$ cat src/rtl/subservient_loader_pkg.sv
// Shared types and constants for the subservient UART boot loader.
// The S_CSUM state exists only when LOADER_CHECKSUM_EN is defined.
package subservient_loader_pkg;

  localparam int         CSUM_W = 8;
  localparam logic [3:0] WB_SEL = 4'b1111;

  typedef enum logic [2:0] {
    S_LEN   = 3'd0,
    S_DATA  = 3'd1,
`ifdef LOADER_CHECKSUM_EN
    S_CSUM  = 3'd2,
`endif
    S_DRAIN = 3'd3,
    S_DONE  = 3'd4,
    S_ERR   = 3'd5
  } state_e;

  // Little-endian byte insertion into a 32-bit word at the given lane.
  function automatic logic [31:0] place_byte(input logic [31:0] word,
                                             input logic [7:0]  b,
                                             input logic [1:0]  lane);
    logic [31:0] res;
    res = word;
    case (lane)
      2'd0:    res[7:0]   = b;
      2'd1:    res[15:8]  = b;
      2'd2:    res[23:16] = b;
      2'd3:    res[31:24] = b;
      default: res        = word;
    endcase
    return res;
  endfunction

endpackage

$ cat src/rtl/subservient_uart_rx.sv
// 8N1 UART receiver: 2-flop synchronizer, mid-bit sampling, glitch-rejecting
// start detection, one-cycle valid / frame_err pulses.
module subservient_uart_rx #(
  parameter int CLKS_PER_BIT = 87
) (
  input  logic       i_clk,
  input  logic       i_rst_n,
  input  logic       i_rx,
  output logic [7:0] o_byte,
  output logic       o_valid,
  output logic       o_frame_err
);

  localparam int               TMR_W   = $clog2(CLKS_PER_BIT);
  localparam logic [TMR_W-1:0] HALF_M1 = TMR_W'(CLKS_PER_BIT / 2 - 1);
  localparam logic [TMR_W-1:0] FULL_M1 = TMR_W'(CLKS_PER_BIT - 1);

  typedef enum logic [1:0] {
    RX_IDLE  = 2'd0,
    RX_START = 2'd1,
    RX_DATA  = 2'd2,
    RX_STOP  = 2'd3
  } rx_state_e;

  rx_state_e        state_q, state_d;
  logic             rx_meta_q, rx_sync_q, rx_prev_q;
  logic [TMR_W-1:0] tmr_q, tmr_d;
  logic [2:0]       bit_q, bit_d;
  logic [7:0]       shift_q, shift_d;
  logic             valid_q, valid_d;
  logic             ferr_q, ferr_d;

  // Receiver next-state: bit timer, shift register and result pulses
  always_comb begin
    state_d = state_q;
    tmr_d   = tmr_q;
    bit_d   = bit_q;
    shift_d = shift_q;
    valid_d = 1'b0;
    ferr_d  = 1'b0;
    case (state_q)
      RX_IDLE: begin
        tmr_d = '0;
        if (rx_prev_q && !rx_sync_q) begin
          state_d = RX_START;
        end else begin
          state_d = RX_IDLE;
        end
      end
      RX_START: begin
        // A line that is high again at mid start bit was only a glitch
        if (tmr_q == HALF_M1) begin
          tmr_d = '0;
          bit_d = 3'd0;
          if (rx_sync_q) begin
            state_d = RX_IDLE;
          end else begin
            state_d = RX_DATA;
          end
        end else begin
          tmr_d = tmr_q + TMR_W'(1);
        end
      end
      RX_DATA: begin
        if (tmr_q == FULL_M1) begin
          tmr_d   = '0;
          shift_d = {rx_sync_q, shift_q[7:1]};
          if (bit_q == 3'd7) begin
            state_d = RX_STOP;
          end else begin
            bit_d = bit_q + 3'd1;
          end
        end else begin
          tmr_d = tmr_q + TMR_W'(1);
        end
      end
      RX_STOP: begin
        if (tmr_q == FULL_M1) begin
          tmr_d   = '0;
          state_d = RX_IDLE;
          if (rx_sync_q) begin
            valid_d = 1'b1;
          end else begin
            ferr_d = 1'b1;
          end
        end else begin
          tmr_d = tmr_q + TMR_W'(1);
        end
      end
      default: begin
        state_d = RX_IDLE;
        tmr_d   = '0;
      end
    endcase
  end

  // Receiver state registers; the synchronizer resets to the idle-high level
  always_ff @(posedge i_clk or negedge i_rst_n) begin
    if (!i_rst_n) begin
      rx_meta_q <= 1'b1;
      rx_sync_q <= 1'b1;
      rx_prev_q <= 1'b1;
      state_q   <= RX_IDLE;
      tmr_q     <= '0;
      bit_q     <= 3'd0;
      shift_q   <= 8'h00;
      valid_q   <= 1'b0;
      ferr_q    <= 1'b0;
    end else begin
      rx_meta_q <= i_rx;
      rx_sync_q <= rx_meta_q;
      rx_prev_q <= rx_sync_q;
      state_q   <= state_d;
      tmr_q     <= tmr_d;
      bit_q     <= bit_d;
      shift_q   <= shift_d;
      valid_q   <= valid_d;
      ferr_q    <= ferr_d;
    end
  end

  assign o_byte      = shift_q;
  assign o_valid     = valid_q;
  assign o_frame_err = ferr_q;

endmodule

$ cat src/rtl/subservient_uart_loader.sv
// UART boot loader feeding the subservient Wishbone debug port.
// Optional trailing checksum byte is enabled with LOADER_CHECKSUM_EN.
module subservient_uart_loader
  import subservient_loader_pkg::*;
#(
  parameter int          CLKS_PER_BIT = 87,
  parameter int          MEMSIZE      = 8192,
  parameter logic [31:0] BASE_ADR     = 32'h0
) (
  input  logic        i_clk,
  input  logic        i_rst_n,
  input  logic        i_rx,
  output logic        o_debug_mode,
  output logic [31:0] o_wb_dbg_adr,
  output logic [31:0] o_wb_dbg_dat,
  output logic [3:0]  o_wb_dbg_sel,
  output logic        o_wb_dbg_we,
  output logic        o_wb_dbg_stb,
  input  logic        i_wb_dbg_ack,
  output logic        o_done,
  output logic        o_error
);

  localparam int          CNT_W     = $clog2(MEMSIZE) + 1;
  localparam logic [31:0] MEMSIZE_W = 32'(MEMSIZE);

  logic [CSUM_W-1:0] rx_byte;
  logic              rx_valid;
  logic              rx_ferr;

  state_e             state_q, state_d;
  logic [31:0]        len_q, len_d;
  logic [1:0]         len_idx_q, len_idx_d;
  logic [CNT_W-1:0]   cnt_q, cnt_d;
  logic [31:0]        word_q, word_d;
  logic [31:0]        adr_q, adr_d;
  logic [31:0]        dat_q, dat_d;
  logic               stb_q, stb_d;
  logic               done_q, done_d;
  logic               error_q, error_d;
  logic               debug_q, debug_d;
`ifdef LOADER_CHECKSUM_EN
  logic [CSUM_W-1:0]  csum_q, csum_d;
`endif

  logic               ack_hs;
  logic               last_byte;
  logic [31:0]        word_full;
  logic [31:0]        len_nxt;
  logic [31:0]        word_adr;

  subservient_uart_rx #(
    .CLKS_PER_BIT (CLKS_PER_BIT)
  ) u_rx (
    .i_clk       (i_clk),
    .i_rst_n     (i_rst_n),
    .i_rx        (i_rx),
    .o_byte      (rx_byte),
    .o_valid     (rx_valid),
    .o_frame_err (rx_ferr)
  );

  assign ack_hs    = stb_q & i_wb_dbg_ack;
  assign last_byte = ((cnt_q + CNT_W'(1)) == len_q[CNT_W-1:0]);
  assign word_full = place_byte(word_q, rx_byte, cnt_q[1:0]);
  assign len_nxt   = place_byte(len_q, rx_byte, len_idx_q);
  assign word_adr  = BASE_ADR + {{(32-CNT_W){1'b0}}, cnt_q[CNT_W-1:2], 2'b00};

  // Loader FSM, byte packing and write-buffer control
  always_comb begin
    state_d   = state_q;
    len_d     = len_q;
    len_idx_d = len_idx_q;
    cnt_d     = cnt_q;
    word_d    = word_q;
    adr_d     = adr_q;
    dat_d     = dat_q;
`ifdef LOADER_CHECKSUM_EN
    csum_d    = csum_q;
`endif
    if (ack_hs) begin
      stb_d = 1'b0;
    end else begin
      stb_d = stb_q;
    end

    case (state_q)
      S_LEN: begin
        if (rx_ferr) begin
          state_d = S_ERR;
        end else if (rx_valid) begin
          len_d     = len_nxt;
          len_idx_d = len_idx_q + 2'd1;
          if (len_idx_q != 2'd3) begin
            state_d = S_LEN;
          end else if (len_nxt > MEMSIZE_W) begin
            state_d = S_ERR;
          end else if (len_nxt == 32'd0) begin
            state_d = S_DONE;
          end else begin
            state_d = S_DATA;
          end
        end else begin
          state_d = S_LEN;
        end
      end
      S_DATA: begin
        if (rx_ferr) begin
          state_d = S_ERR;
        end else if (rx_valid) begin
          cnt_d = cnt_q + CNT_W'(1);
`ifdef LOADER_CHECKSUM_EN
          csum_d = csum_q + rx_byte;
`endif
          if ((cnt_q[1:0] == 2'b11) || last_byte) begin
            word_d = 32'h0;
            // Buffer is free if empty or being acknowledged on this very edge
            if (stb_q && !ack_hs) begin
              state_d = S_ERR;
            end else begin
              stb_d = 1'b1;
              adr_d = word_adr;
              dat_d = word_full;
              if (last_byte) begin
`ifdef LOADER_CHECKSUM_EN
                state_d = S_CSUM;
`else
                state_d = S_DRAIN;
`endif
              end else begin
                state_d = S_DATA;
              end
            end
          end else begin
            word_d  = word_full;
            state_d = S_DATA;
          end
        end else begin
          state_d = S_DATA;
        end
      end
`ifdef LOADER_CHECKSUM_EN
      S_CSUM: begin
        if (rx_ferr) begin
          state_d = S_ERR;
        end else if (rx_valid) begin
          if (rx_byte != csum_q) begin
            state_d = S_ERR;
          end else if (!stb_q || ack_hs) begin
            state_d = S_DONE;
          end else begin
            state_d = S_DRAIN;
          end
        end else begin
          state_d = S_CSUM;
        end
      end
`endif
      S_DRAIN: begin
        if (rx_ferr) begin
          state_d = S_ERR;
        end else if (!stb_q || ack_hs) begin
          state_d = S_DONE;
        end else begin
          state_d = S_DRAIN;
        end
      end
      S_DONE: begin
        state_d = S_DONE;
      end
      S_ERR: begin
        state_d = S_ERR;
      end
      default: begin
        state_d = S_ERR;
      end
    endcase

    done_d  = (state_d == S_DONE);
    error_d = (state_d == S_ERR);
    debug_d = (state_d != S_DONE);
  end

  // Loader state, write buffer and registered status outputs
  always_ff @(posedge i_clk or negedge i_rst_n) begin
    if (!i_rst_n) begin
      state_q   <= S_LEN;
      len_q     <= 32'h0;
      len_idx_q <= 2'd0;
      cnt_q     <= '0;
      word_q    <= 32'h0;
      adr_q     <= BASE_ADR;
      dat_q     <= 32'h0;
      stb_q     <= 1'b0;
      done_q    <= 1'b0;
      error_q   <= 1'b0;
      debug_q   <= 1'b1;
`ifdef LOADER_CHECKSUM_EN
      csum_q    <= 8'h00;
`endif
    end else begin
      state_q   <= state_d;
      len_q     <= len_d;
      len_idx_q <= len_idx_d;
      cnt_q     <= cnt_d;
      word_q    <= word_d;
      adr_q     <= adr_d;
      dat_q     <= dat_d;
      stb_q     <= stb_d;
      done_q    <= done_d;
      error_q   <= error_d;
      debug_q   <= debug_d;
`ifdef LOADER_CHECKSUM_EN
      csum_q    <= csum_d;
`endif
    end
  end

  assign o_debug_mode = debug_q;
  assign o_wb_dbg_adr = adr_q;
  assign o_wb_dbg_dat = dat_q;
  assign o_wb_dbg_sel = WB_SEL;
  assign o_wb_dbg_we  = 1'b1;
  assign o_wb_dbg_stb = stb_q;
  assign o_done       = done_q;
  assign o_error      = error_q;

endmodule
$ cat config.mk
export PLATFORM = asap7
export DESIGN_NAME = subservient_uart_loader
export DESIGN_NICKNAME = d
export VERILOG_FILES = /design/src/rtl/subservient_loader_pkg.sv /design/src/rtl/subservient_uart_rx.sv /design/src/rtl/subservient_uart_loader.sv
export SDC_FILE = /design/constraint.sdc
export NUM_CORES = 1
export LEC_CHECK = 0
export BUFFER_PORTS_ARGS = -buffer_cell BUFx4_ASAP7_75t_R
export CAP_MARGIN = 10
export CORE_MARGIN = 1
export CORE_UTILIZATION = 45
export CORNER = BC
export CTS_CLUSTER_SIZE = 14
export DETAILED_ROUTE_END_ITERATION = 7
export GPL_TIMING_DRIVEN = 0
export PLACE_DENSITY_LB_ADDON = 0.1
export SLEW_MARGIN = 25
export SYNTH_ARGS = -nofsm -noshare
export SYNTH_HDL_FRONTEND = slang
export SYNTH_SLANG_ARGS = --single-unit
export TNS_END_PERCENT = 10
$ cat constraint.sdc
# times in ps, capacitances in fF
create_clock -name i_clk -period 380 [get_ports i_clk]
set_clock_uncertainty 15 [all_clocks]
set_input_delay 19 -clock i_clk [delete_from_list [all_inputs] [get_ports i_clk]]
set_output_delay 19 -clock i_clk [all_outputs]
set_load 3 [all_outputs]
$ cat asap7_excerpts/config.mk
# Some lines of asap7/config.mk
# The design's config.mk overrides what is set with ?=.
export DONT_USE_CELLS          = *x1p*_ASAP7* *xp*_ASAP7*
export DONT_USE_CELLS          += SDF* ICG*
export PLACE_DENSITY ?= 0.60
export MIN_ROUTING_LAYER       ?= M2
export MIN_CLK_ROUTING_LAYER   ?= M4
export MAX_ROUTING_LAYER       ?= M7
$ cat asap7_excerpts/tech.lef
# Some lines of asap7/lef/asap7_tech_1x_201209.lef
LAYER M2
  TYPE ROUTING ;
  DIRECTION HORIZONTAL ;
  WIDTH 0.018 ;
  PITCH 0.045 0.036 ;
END M2
LAYER M3
  TYPE ROUTING ;
  DIRECTION VERTICAL ;
  PITCH 0.036 ;
  WIDTH 0.018 ;
END M3
LAYER M4
  TYPE ROUTING ;
  DIRECTION HORIZONTAL ;
  PITCH 0.048 ;
  WIDTH 0.024 ;
END M4
LAYER M5
  TYPE ROUTING ;
  DIRECTION VERTICAL ;
  PITCH 0.048 ;
  WIDTH 0.024 ;
END M5
LAYER M6
  TYPE ROUTING ;
  DIRECTION HORIZONTAL ;
  PITCH 0.064 ;
  WIDTH 0.032 ;
END M6
LAYER M7
  TYPE ROUTING ;
  DIRECTION VERTICAL ;
  PITCH 0.064 ;
  WIDTH 0.032 ;
  TYPE ROUTING ;
  DIRECTION VERTICAL ;
END M7
# Some lines of asap7/lef/asap7sc7p5t_28_R_1x_220121a.lef
SITE asap7sc7p5t
  CLASS CORE ;
  SIZE 0.054 BY 0.270 ;
END asap7sc7p5t
$ cat asap7_excerpts/setRC.tcl
# Some lines of asap7/setRC.tcl
# kohm/um and fF/um, for estimates until the routed wires are extracted.
set_layer_rc -layer M2 -resistance 4.62311E-02 -capacitance 1.84542E-01
set_layer_rc -layer M3 -resistance 3.63251E-02 -capacitance 1.53955E-01
set_layer_rc -layer M4 -resistance 2.03083E-02 -capacitance 1.89434E-01
set_layer_rc -layer M5 -resistance 1.93005E-02 -capacitance 1.71593E-01
set_layer_rc -layer M6 -resistance 1.18619E-02 -capacitance 1.76146E-01
set_layer_rc -layer M7 -resistance 1.25311E-02 -capacitance 1.47030E-01
set_wire_rc -signal -resistance 3.23151E-02 -capacitance 1.73323E-01
set_wire_rc -clock -resistance 5.13971E-02 -capacitance 1.44549E-01
$ cat asap7_excerpts/cells.lib
/* Excerpt of the cell library that the flow read, with its values unchanged. Cells: for some kinds
   of gate, the type with the most total area after synthesis. Some cells of the worst setup path
   after layout are included. Delay tables are given for some arcs of that path. Further tables are
   examples, with their first few index points only. Units and nominal conditions, the same in each
   file, are given once. Other cells, attributes and tables are omitted. */
/* asap7/lib/NLDM/asap7sc7p5t_AO_RVT_FF_nldm_211120.lib.gz */
library (asap7sc7p5t_AO_RVT_FF_nldm_211120) {
  delay_model : table_lookup;
  capacitive_load_unit (1,ff);
  leakage_power_unit : "1pW";
  time_unit : "1ps";
  voltage_unit : "1V";
  nom_temperature : 0;
  nom_voltage : 0.77;
  operating_conditions (PVT_0P77V_0C) {
    process : 1;
    temperature : 0;
    voltage : 0.77;
  }
  cell (AOI21x1_ASAP7_75t_R) {
    area : 0.11664;
    leakage_power () {
      value : 80.7926;
    }
    pin (Y) {
      direction : output;
      function : "(!A1 * !B) + (!A2 * !B)";
    }
    pin (A1) {
      direction : input;
      capacitance : 1.23979;
    }
    pin (A2) {
      direction : input;
      capacitance : 1.08977;
    }
    pin (B) {
      direction : input;
      capacitance : 1.24162;
    }
  }
}
/* asap7/lib/NLDM/asap7sc7p5t_INVBUF_RVT_FF_nldm_220122.lib.gz */
library (asap7sc7p5t_INVBUF_RVT_FF_nldm_211120) {
  cell (BUFx2_ASAP7_75t_R) {
    area : 0.0729;
    leakage_power () {
      value : 86.9786;
    }
    pin (Y) {
      direction : output;
      function : "A";
    }
    pin (A) {
      direction : input;
      capacitance : 0.577042;
    }
  }
}
/* asap7/lib/NLDM/asap7sc7p5t_SIMPLE_RVT_FF_nldm_211120.lib.gz */
library (asap7sc7p5t_SIMPLE_RVT_FF_nldm_250407) {
  lu_table_template (delay_template_7x7) {
    variable_1 : input_net_transition;
    variable_2 : total_output_net_capacitance;
  }
  power_lut_template (power_template_7x7) {
    variable_1 : input_transition_time;
    variable_2 : total_output_net_capacitance;
  }
  cell (NAND2x1_ASAP7_75t_R) {
    area : 0.08748;
    cell_leakage_power : 73.0228;
    leakage_power () {
      value : 73.0228;
    }
    pin (Y) {
      direction : output;
      function : "(!A) + (!B)";
      internal_power () {
        related_pin : "B";
        rise_power (power_template_7x7) {
          index_1 ("5, 10");
          index_2 ("0.72, 1.44, 2.88");
          values ( \
            "0.258992, 0.283162, 0.305277", \
            "0.236216, 0.257186, 0.281577" \
          );
        }
      }
    }
    pin (A) {
      direction : input;
      capacitance : 1.07898;
    }
    pin (B) {
      direction : input;
      capacitance : 1.08055;
    }
  }
  cell (NAND2x2_ASAP7_75t_R) {
    area : 0.1458;
    pin (Y) {
      direction : output;
      function : "(!A) + (!B)";
      timing () {
        related_pin : "B";
        timing_sense : negative_unate;
        timing_type : combinational;
        cell_rise (delay_template_7x7) {
          index_1 ("5, 10, 20, 40, 80, 160, 320");
          index_2 ("1.44, 2.88, 5.76, 11.52, 23.04, 46.08, 92.16");
          values ( \
            "6.34255, 8.44249, 12.4331, 20.1678, 35.4578, 65.9191, 126.773", \
            "7.92297, 10.0419, 14.0515, 21.8378, 37.182, 67.673, 128.519", \
            "10.1703, 12.9648, 17.418, 25.23, 40.6147, 71.1516, 132.055", \
            "13.4707, 17.103, 22.9483, 32.1045, 47.5638, 78.1597, 139.102", \
            "18.4065, 23.1983, 30.8732, 42.9056, 61.3501, 92.3147, 153.208", \
            "26.0384, 32.2279, 42.4121, 58.3301, 82.613, 119.963, 181.664", \
            "38.362, 46.5426, 59.8287, 80.7345, 113.105, 162.384, 237.035" \
          );
        }
      }
    }
    pin (A) {
      direction : input;
      capacitance : 2.09909;
    }
    pin (B) {
      direction : input;
      capacitance : 2.22176;
    }
  }
}
/* asap7/lib/NLDM/asap7sc7p5t_SEQ_RVT_FF_nldm_220123.lib */
library (asap7sc7p5t_SEQ_RVT_FF_nldm_220123) {
  lu_table_template (delay_template_7x7) {
    variable_1 : input_net_transition;
    variable_2 : total_output_net_capacitance;
  }
  power_lut_template (passive_power_template_7x1) {
    variable_1 : input_transition_time;
  }
  cell (DFFASRHQNx1_ASAP7_75t_R) {
    area : 0.37908;
    leakage_power () {
      value : 190.671;
    }
    pin (QN) {
      direction : output;
      function : "IQN";
      timing () {
        related_pin : "CLK";
        timing_sense : non_unate;
        timing_type : rising_edge;
        cell_fall (delay_template_7x7) {
          index_1 ("5, 10, 20, 40, 80, 160, 320");
          index_2 ("0.72, 1.44, 2.88, 5.76, 11.52, 23.04, 46.08");
          values ( \
            "36.5224, 40.4407, 46.7566, 56.3899, 71.9257, 99.6584, 153.253", \
            "38.0546, 41.9779, 48.2945, 57.9249, 73.4601, 101.169, 154.744", \
            "40.8568, 44.7739, 51.0991, 60.73, 76.2625, 103.966, 157.508", \
            "45.0069, 48.9207, 55.2367, 64.8754, 80.4174, 108.155, 161.747", \
            "50.5199, 54.4289, 60.7485, 70.3828, 85.9414, 113.695, 167.257", \
            "57.7569, 61.6462, 67.9493, 77.5765, 93.1119, 120.851, 174.49", \
            "66.8251, 70.6945, 76.9778, 86.5942, 102.135, 129.85, 183.41" \
          );
        }
      }
    }
    pin (CLK) {
      direction : input;
      capacitance : 0.503152;
      internal_power () {
        when : "(!D * !RESETN * !SETN * !QN)";
        rise_power (passive_power_template_7x1) {
          index_1 ("5, 10, 20");
          values ( \
            "0.3345, 0.32966, 0.324972" \
          );
        }
      }
    }
    pin (D) {
      direction : input;
      capacitance : 0.623429;
    }
    pin (RESETN) {
      direction : input;
      capacitance : 0.802909;
    }
    pin (SETN) {
      direction : input;
      capacitance : 1.16446;
    }
    ff (IQN,IQNN) {
      clear : "!SETN";
      clocked_on : "CLK";
      next_state : "!D";
      preset : "!RESETN";
    }
  }
}
* The excerpt's cells in the synthesized netlist
Instances and area:
- DFFASRHQNx1 | count 156, total area 59.136 µm²
- NAND2x1 | count 62, total area 5.424 µm²
- AOI21x1 | count 39, total area 4.549 µm²
- BUFx2 | count 61, total area 4.447 µm²
- NAND2x2 | count 1, total area 0.146 µm²
- types not in the excerpt (34) | count 466, total area 45.125 µm²
- total | count 785, total area 118.827 µm²

* Cell delays on the worst setup path of the routed design
Extracted parasitics: loads include the wires, and delays are computed at the effective capacitance, not at the whole load.
Launch: path type reg2reg, launch clock arrival 62.4 ps
Arc by arc:
- DFFASRHQNx1 | pins CLK to QN, edges rise to fall, input wire delay 0.0 ps, input transition 13.1 ps, fanout 5, output load 5.71 fF, cell delay 58.3 ps, arrival at the output 120.7 ps
- OR4x1 | pins B to Y, edges fall to fall, input wire delay 0.8 ps, input transition 41.5 ps, fanout 7, output load 6.39 fF, cell delay 47.8 ps, arrival at the output 169.3 ps
- OR5x1 | pins E to Y, edges fall to fall, input wire delay 1.0 ps, input transition 39.7 ps, fanout 2, output load 2.53 fF, cell delay 43.1 ps, arrival at the output 213.4 ps
- XNOR2x1 | pins A to Y, edges fall to fall, input wire delay 0.2 ps, input transition 21.6 ps, fanout 1, output load 1.22 fF, cell delay 18.6 ps, arrival at the output 232.3 ps
- OA211x2 | pins B to Y, edges fall to fall, input wire delay 0.3 ps, input transition 11.5 ps, fanout 2, output load 1.25 fF, cell delay 27.2 ps, arrival at the output 259.8 ps
- AO32x1 | pins A3 to Y, edges fall to fall, input wire delay 0.1 ps, input transition 10.5 ps, fanout 2, output load 1.90 fF, cell delay 26.9 ps, arrival at the output 286.7 ps
- BUFx3 | pins A to Y, edges fall to fall, input wire delay 0.1 ps, input transition 14.7 ps, fanout 10, output load 10.06 fF, cell delay 22.3 ps, arrival at the output 309.1 ps
- NAND2x2 | pins B to Y, edges fall to rise, input wire delay 1.2 ps, input transition 21.9 ps, fanout 8, output load 8.84 fF, cell delay 20.6 ps, arrival at the output 330.9 ps
- BUFx3 | pins A to Y, edges rise to rise, input wire delay 4.2 ps, input transition 43.4 ps, fanout 10, output load 8.16 fF, cell delay 25.8 ps, arrival at the output 360.9 ps
- AO21x1 | pins A2 to Y, edges rise to rise, input wire delay 2.4 ps, input transition 22.6 ps, fanout 1, output load 0.73 fF, cell delay 16.3 ps, arrival at the output 379.6 ps
At the end point: data arrival time 379.6 ps, required time 412.3 ps, setup slack 32.7 ps

==> metrics.txt <==
worst path cell trace=OR4x1, OR5x1, XNOR2x1, OA211x2, AO32x1, BUFx3, NAND2x2, BUFx3, AO21x1; clock-pin slew on the worst setup and hold paths=14 ps; CP Class=reg -> reg; Arr. time, crit path=380 ps; dpl hpwl=1770 µm; Overflow after GRT=0; synth warn=1; CP max FO=10; routed wl M3=1230 µm; WL M2=941 µm; Die Height=18.2 µm; CTS Buf Count=17; final std cells w/o fill=1,179; CTS tree=done; vias in the first global route=7,152; post-synthesis sequential area ratio=49.8%; Root Buffer=BUFx4; placed cells=1,136; Final Hold Vio Count=0; Die X=18.2 µm; slowest CP cell=DFFASRHQNx1; Tmin final=347 ps; number of port buffers=51; layout overhead on the synthesized area=20.6%; layout cell share with drive strength beyond 1=30.0%; Layout Nets=1,052; final setup TNS=0 ps; Final Wtd Congestion=0.556; max-cap violations=0; H-tree levels=4; endpoints failing setup=0; routed wire length=2410 µm; Final Cell Area=143 µm²; element type at the critical path end=flip-flop; Skew-Pair Late Insertion Delay=65 ps; Leak=75.6 nW; global-route wire length before repair=3850 µm; Worst Path Required=412 ps; DRC Markers=0; Ports=77; Max Freq=2.88 GHz; Worst IR Drop VDD=3260 µV; post-route ant nets=0; Synth Flop Type=DFFASRHQNx1; P per Cell Area=7470 nW/µm²; Placed Area=136 µm²; Slew @ Worst Pin=142 ps; vias=8,137; unrepaired setup endpoints after global routing=false; number of synthesized register bits=156; CP top delay family=simple AND/OR/NAND/NOR gates; CTS max path bufs=2; routed vias/inst=6.90; cts repair resizes=0; cell mode on critical path=BUFx3; Starting Density=46.0%; final clock period utilization by the worst path=91.4%; ys async rst share=100%; syn avg cell area=0.151 µm²; DIE AREA=333 µm²; status=finished clean; mapped cell area=119 µm²; GRT Util Overall=8.88%; largest net degree at the start of global routing=46; post-synthesis cell type count=39; slowest stage delay, CP=58 ps; Mapped Cells=785; DRT Pass-1 Iters=6; max-slew violations=0; crit path launch type=flip-flop; Rows=59; multi-input logic area=49.4 µm²; HP Class=in -> reg; Core Area=258 µm²; WL M4=185 µm; Iteration-0 DRC Markers=237; register area=59.1 µm²; CP Buf/Inv Count=2; PnR Total Power=0.00107 W; n_diodes=0; # fillers=1,390; CTS Sinks=156; Avg WL per Cell=2.04 µm; Slew HR=55.8%
==> sequential cells by signal, indices dropped and copies added (netlist names), 2 cells and up <==
name,cells
u_rx.o_byte,8
o_wb_dbg_adr,12
u_rx.state_q,2
u_rx.bit_q,3
state_q,3
o_wb_dbg_dat,32
len_idx_q,2
u_rx.tmr_q,7
len_q,32
cnt_q,14
word_q,32
==> routing by layer <==
layer	global-route usage, %	part of all wire [%]	vias to the layer above
M1	-	-	2999
M2	22.0	39	4629
M3	17.9	51	440
M4	1.52	7.7	69
M5	2.02	2.0	0
M6	0	0	0
M7	0	0	-
==> power by group <==
group / internal [W] / leakage (nW) / switching (W)
logic: 0.0000481 / 55.4 / 0.0000834
clock network: 0.000283 / 4.47 / 0.000284
registers: 0.000361 / 15.7 / 0.0000115
total: 0.000692 / 75.6 / 0.000379
==> synthesized netlist by cell type, types with 5 or more instances <==
cell	n	area [µm²]
OR4x1	10	1.02
XOR2x2	11	1.76
OAI21x1	8	0.933
INVx1	85	3.72
AND5x1	5	0.583
NOR2x1	20	1.75
BUFx2	61	4.45
XNOR2x2	20	3.21
BUFx3	10	0.875
AND3x1	48	4.20
AND4x1	19	1.94
AO32x1	8	0.933
OA211x2	38	4.43
DFFASRHQNx1	156	59.1
AND2x2	24	2.10
OA21x2	23	2.35
AOI21x1	39	4.55
OAI22x1	24	3.50
NAND2x1	62	5.42
AO21x1	38	3.32
OR2x2	9	0.787
AO21x2	10	1.02
OR3x1	22	1.92
AO22x1	7	0.919
==> path summary, 6_finish.rpt <==
| path | start | endpoint | slack [ps] | cells after the start |
|---|---|---|---|---|
| worst max-delay path | cnt_q[7]$_DFFE_PN0P_ | o_wb_dbg_dat[13]$_DFFE_PN0P_ | 33 | 9 |
| worst min-delay path | i_wb_dbg_ack | o_wb_dbg_stb$_DFF_PN0_ | 0.6 | 5 |
| worst max register to register | cnt_q[7]$_DFFE_PN0P_ | o_wb_dbg_dat[13]$_DFFE_PN0P_ | 33 | 9 |
| worst min register to register | u_rx.rx_meta_q$_DFF_PN1_ | u_rx.rx_sync_q$_DFF_PN1_ | 17 | 1 |
| max in group asynchronous | i_rst_n | o_wb_dbg_dat[19]$_DFFE_PN0P_ | 224 | 7 |
| min in group asynchronous | i_rst_n | u_rx.tmr_q[5]$_DFF_PN0_ | 6 | 5 |
==> kinds of logic (layout without fill, tap and decap cells) <==
group | after synthesis | after routing | synth area share (%)
and+or+nand+nor | 228 | 228 | 17.6
AOI/OAI and AO/OA | 203 | 203 | 19.6
buffers and inverters | 164 | 261 | 8.59
DFF | 156 | 156 | 49.8
xor gates and xnor gates | 32 | 32 | 4.33
other | 2 | 181 | 0.0736
==> layout by cell type, fill, tap and decap left out, types with 16 or more instances in the layout <==
cell and count:
AND2x2 24, AND3x1 48, AND4x1 19, AO21x1 38
AOI21x1 39, BUFx10 16, BUFx2 73, BUFx4 51
DFFASRHQNx1 156, INVx1 85, NAND2x1 62, NOR2x1 20
OA211x2 38, OA21x2 23, OAI22x1 24, OR3x1 22
TIEHIx1 161, TIELOx1 20, XNOR2x2 20
==> cell type report <==
type	count	area share, %
flip-flops and latches	156	41.3
plain buffers	79	4.53
tie cells	181	5.52
repair buffers	65	4.87
clock inverters	14	1.94
clock buffers	18	2.40
multi-input cells	463	34.5
well taps	118	2.40
inverters	85	2.59
==> timing repair <==
action,CTS,global route
hold endpoints to repair,81,0
hold buffers,11,0
setup buffers,0,0
==> stage by stage <==
stage | setup slack, ps | hold slack (ps) | util (%)
2_1_floorplan | 65.5 | -21.8 | -
3_3_place_gp | 38.4 | 10.4 | 52.4
3_5_place_dp | 38.7 | 10.4 | 52.8
4_1_cts | 35.2 | 0.855 | 55.5
5_1_grt | 22.4 | 0.703 | 55.5
6_report | 32.7 | 0.567 | 55.5
==> worst min-delay path, delay by kind of cell <==
family          cells  cell delay (ps)
buf+inv             3               38
compound gates      1               18
simple gates        1               15
No activity file was read; power rests on OpenSTA's default activity.
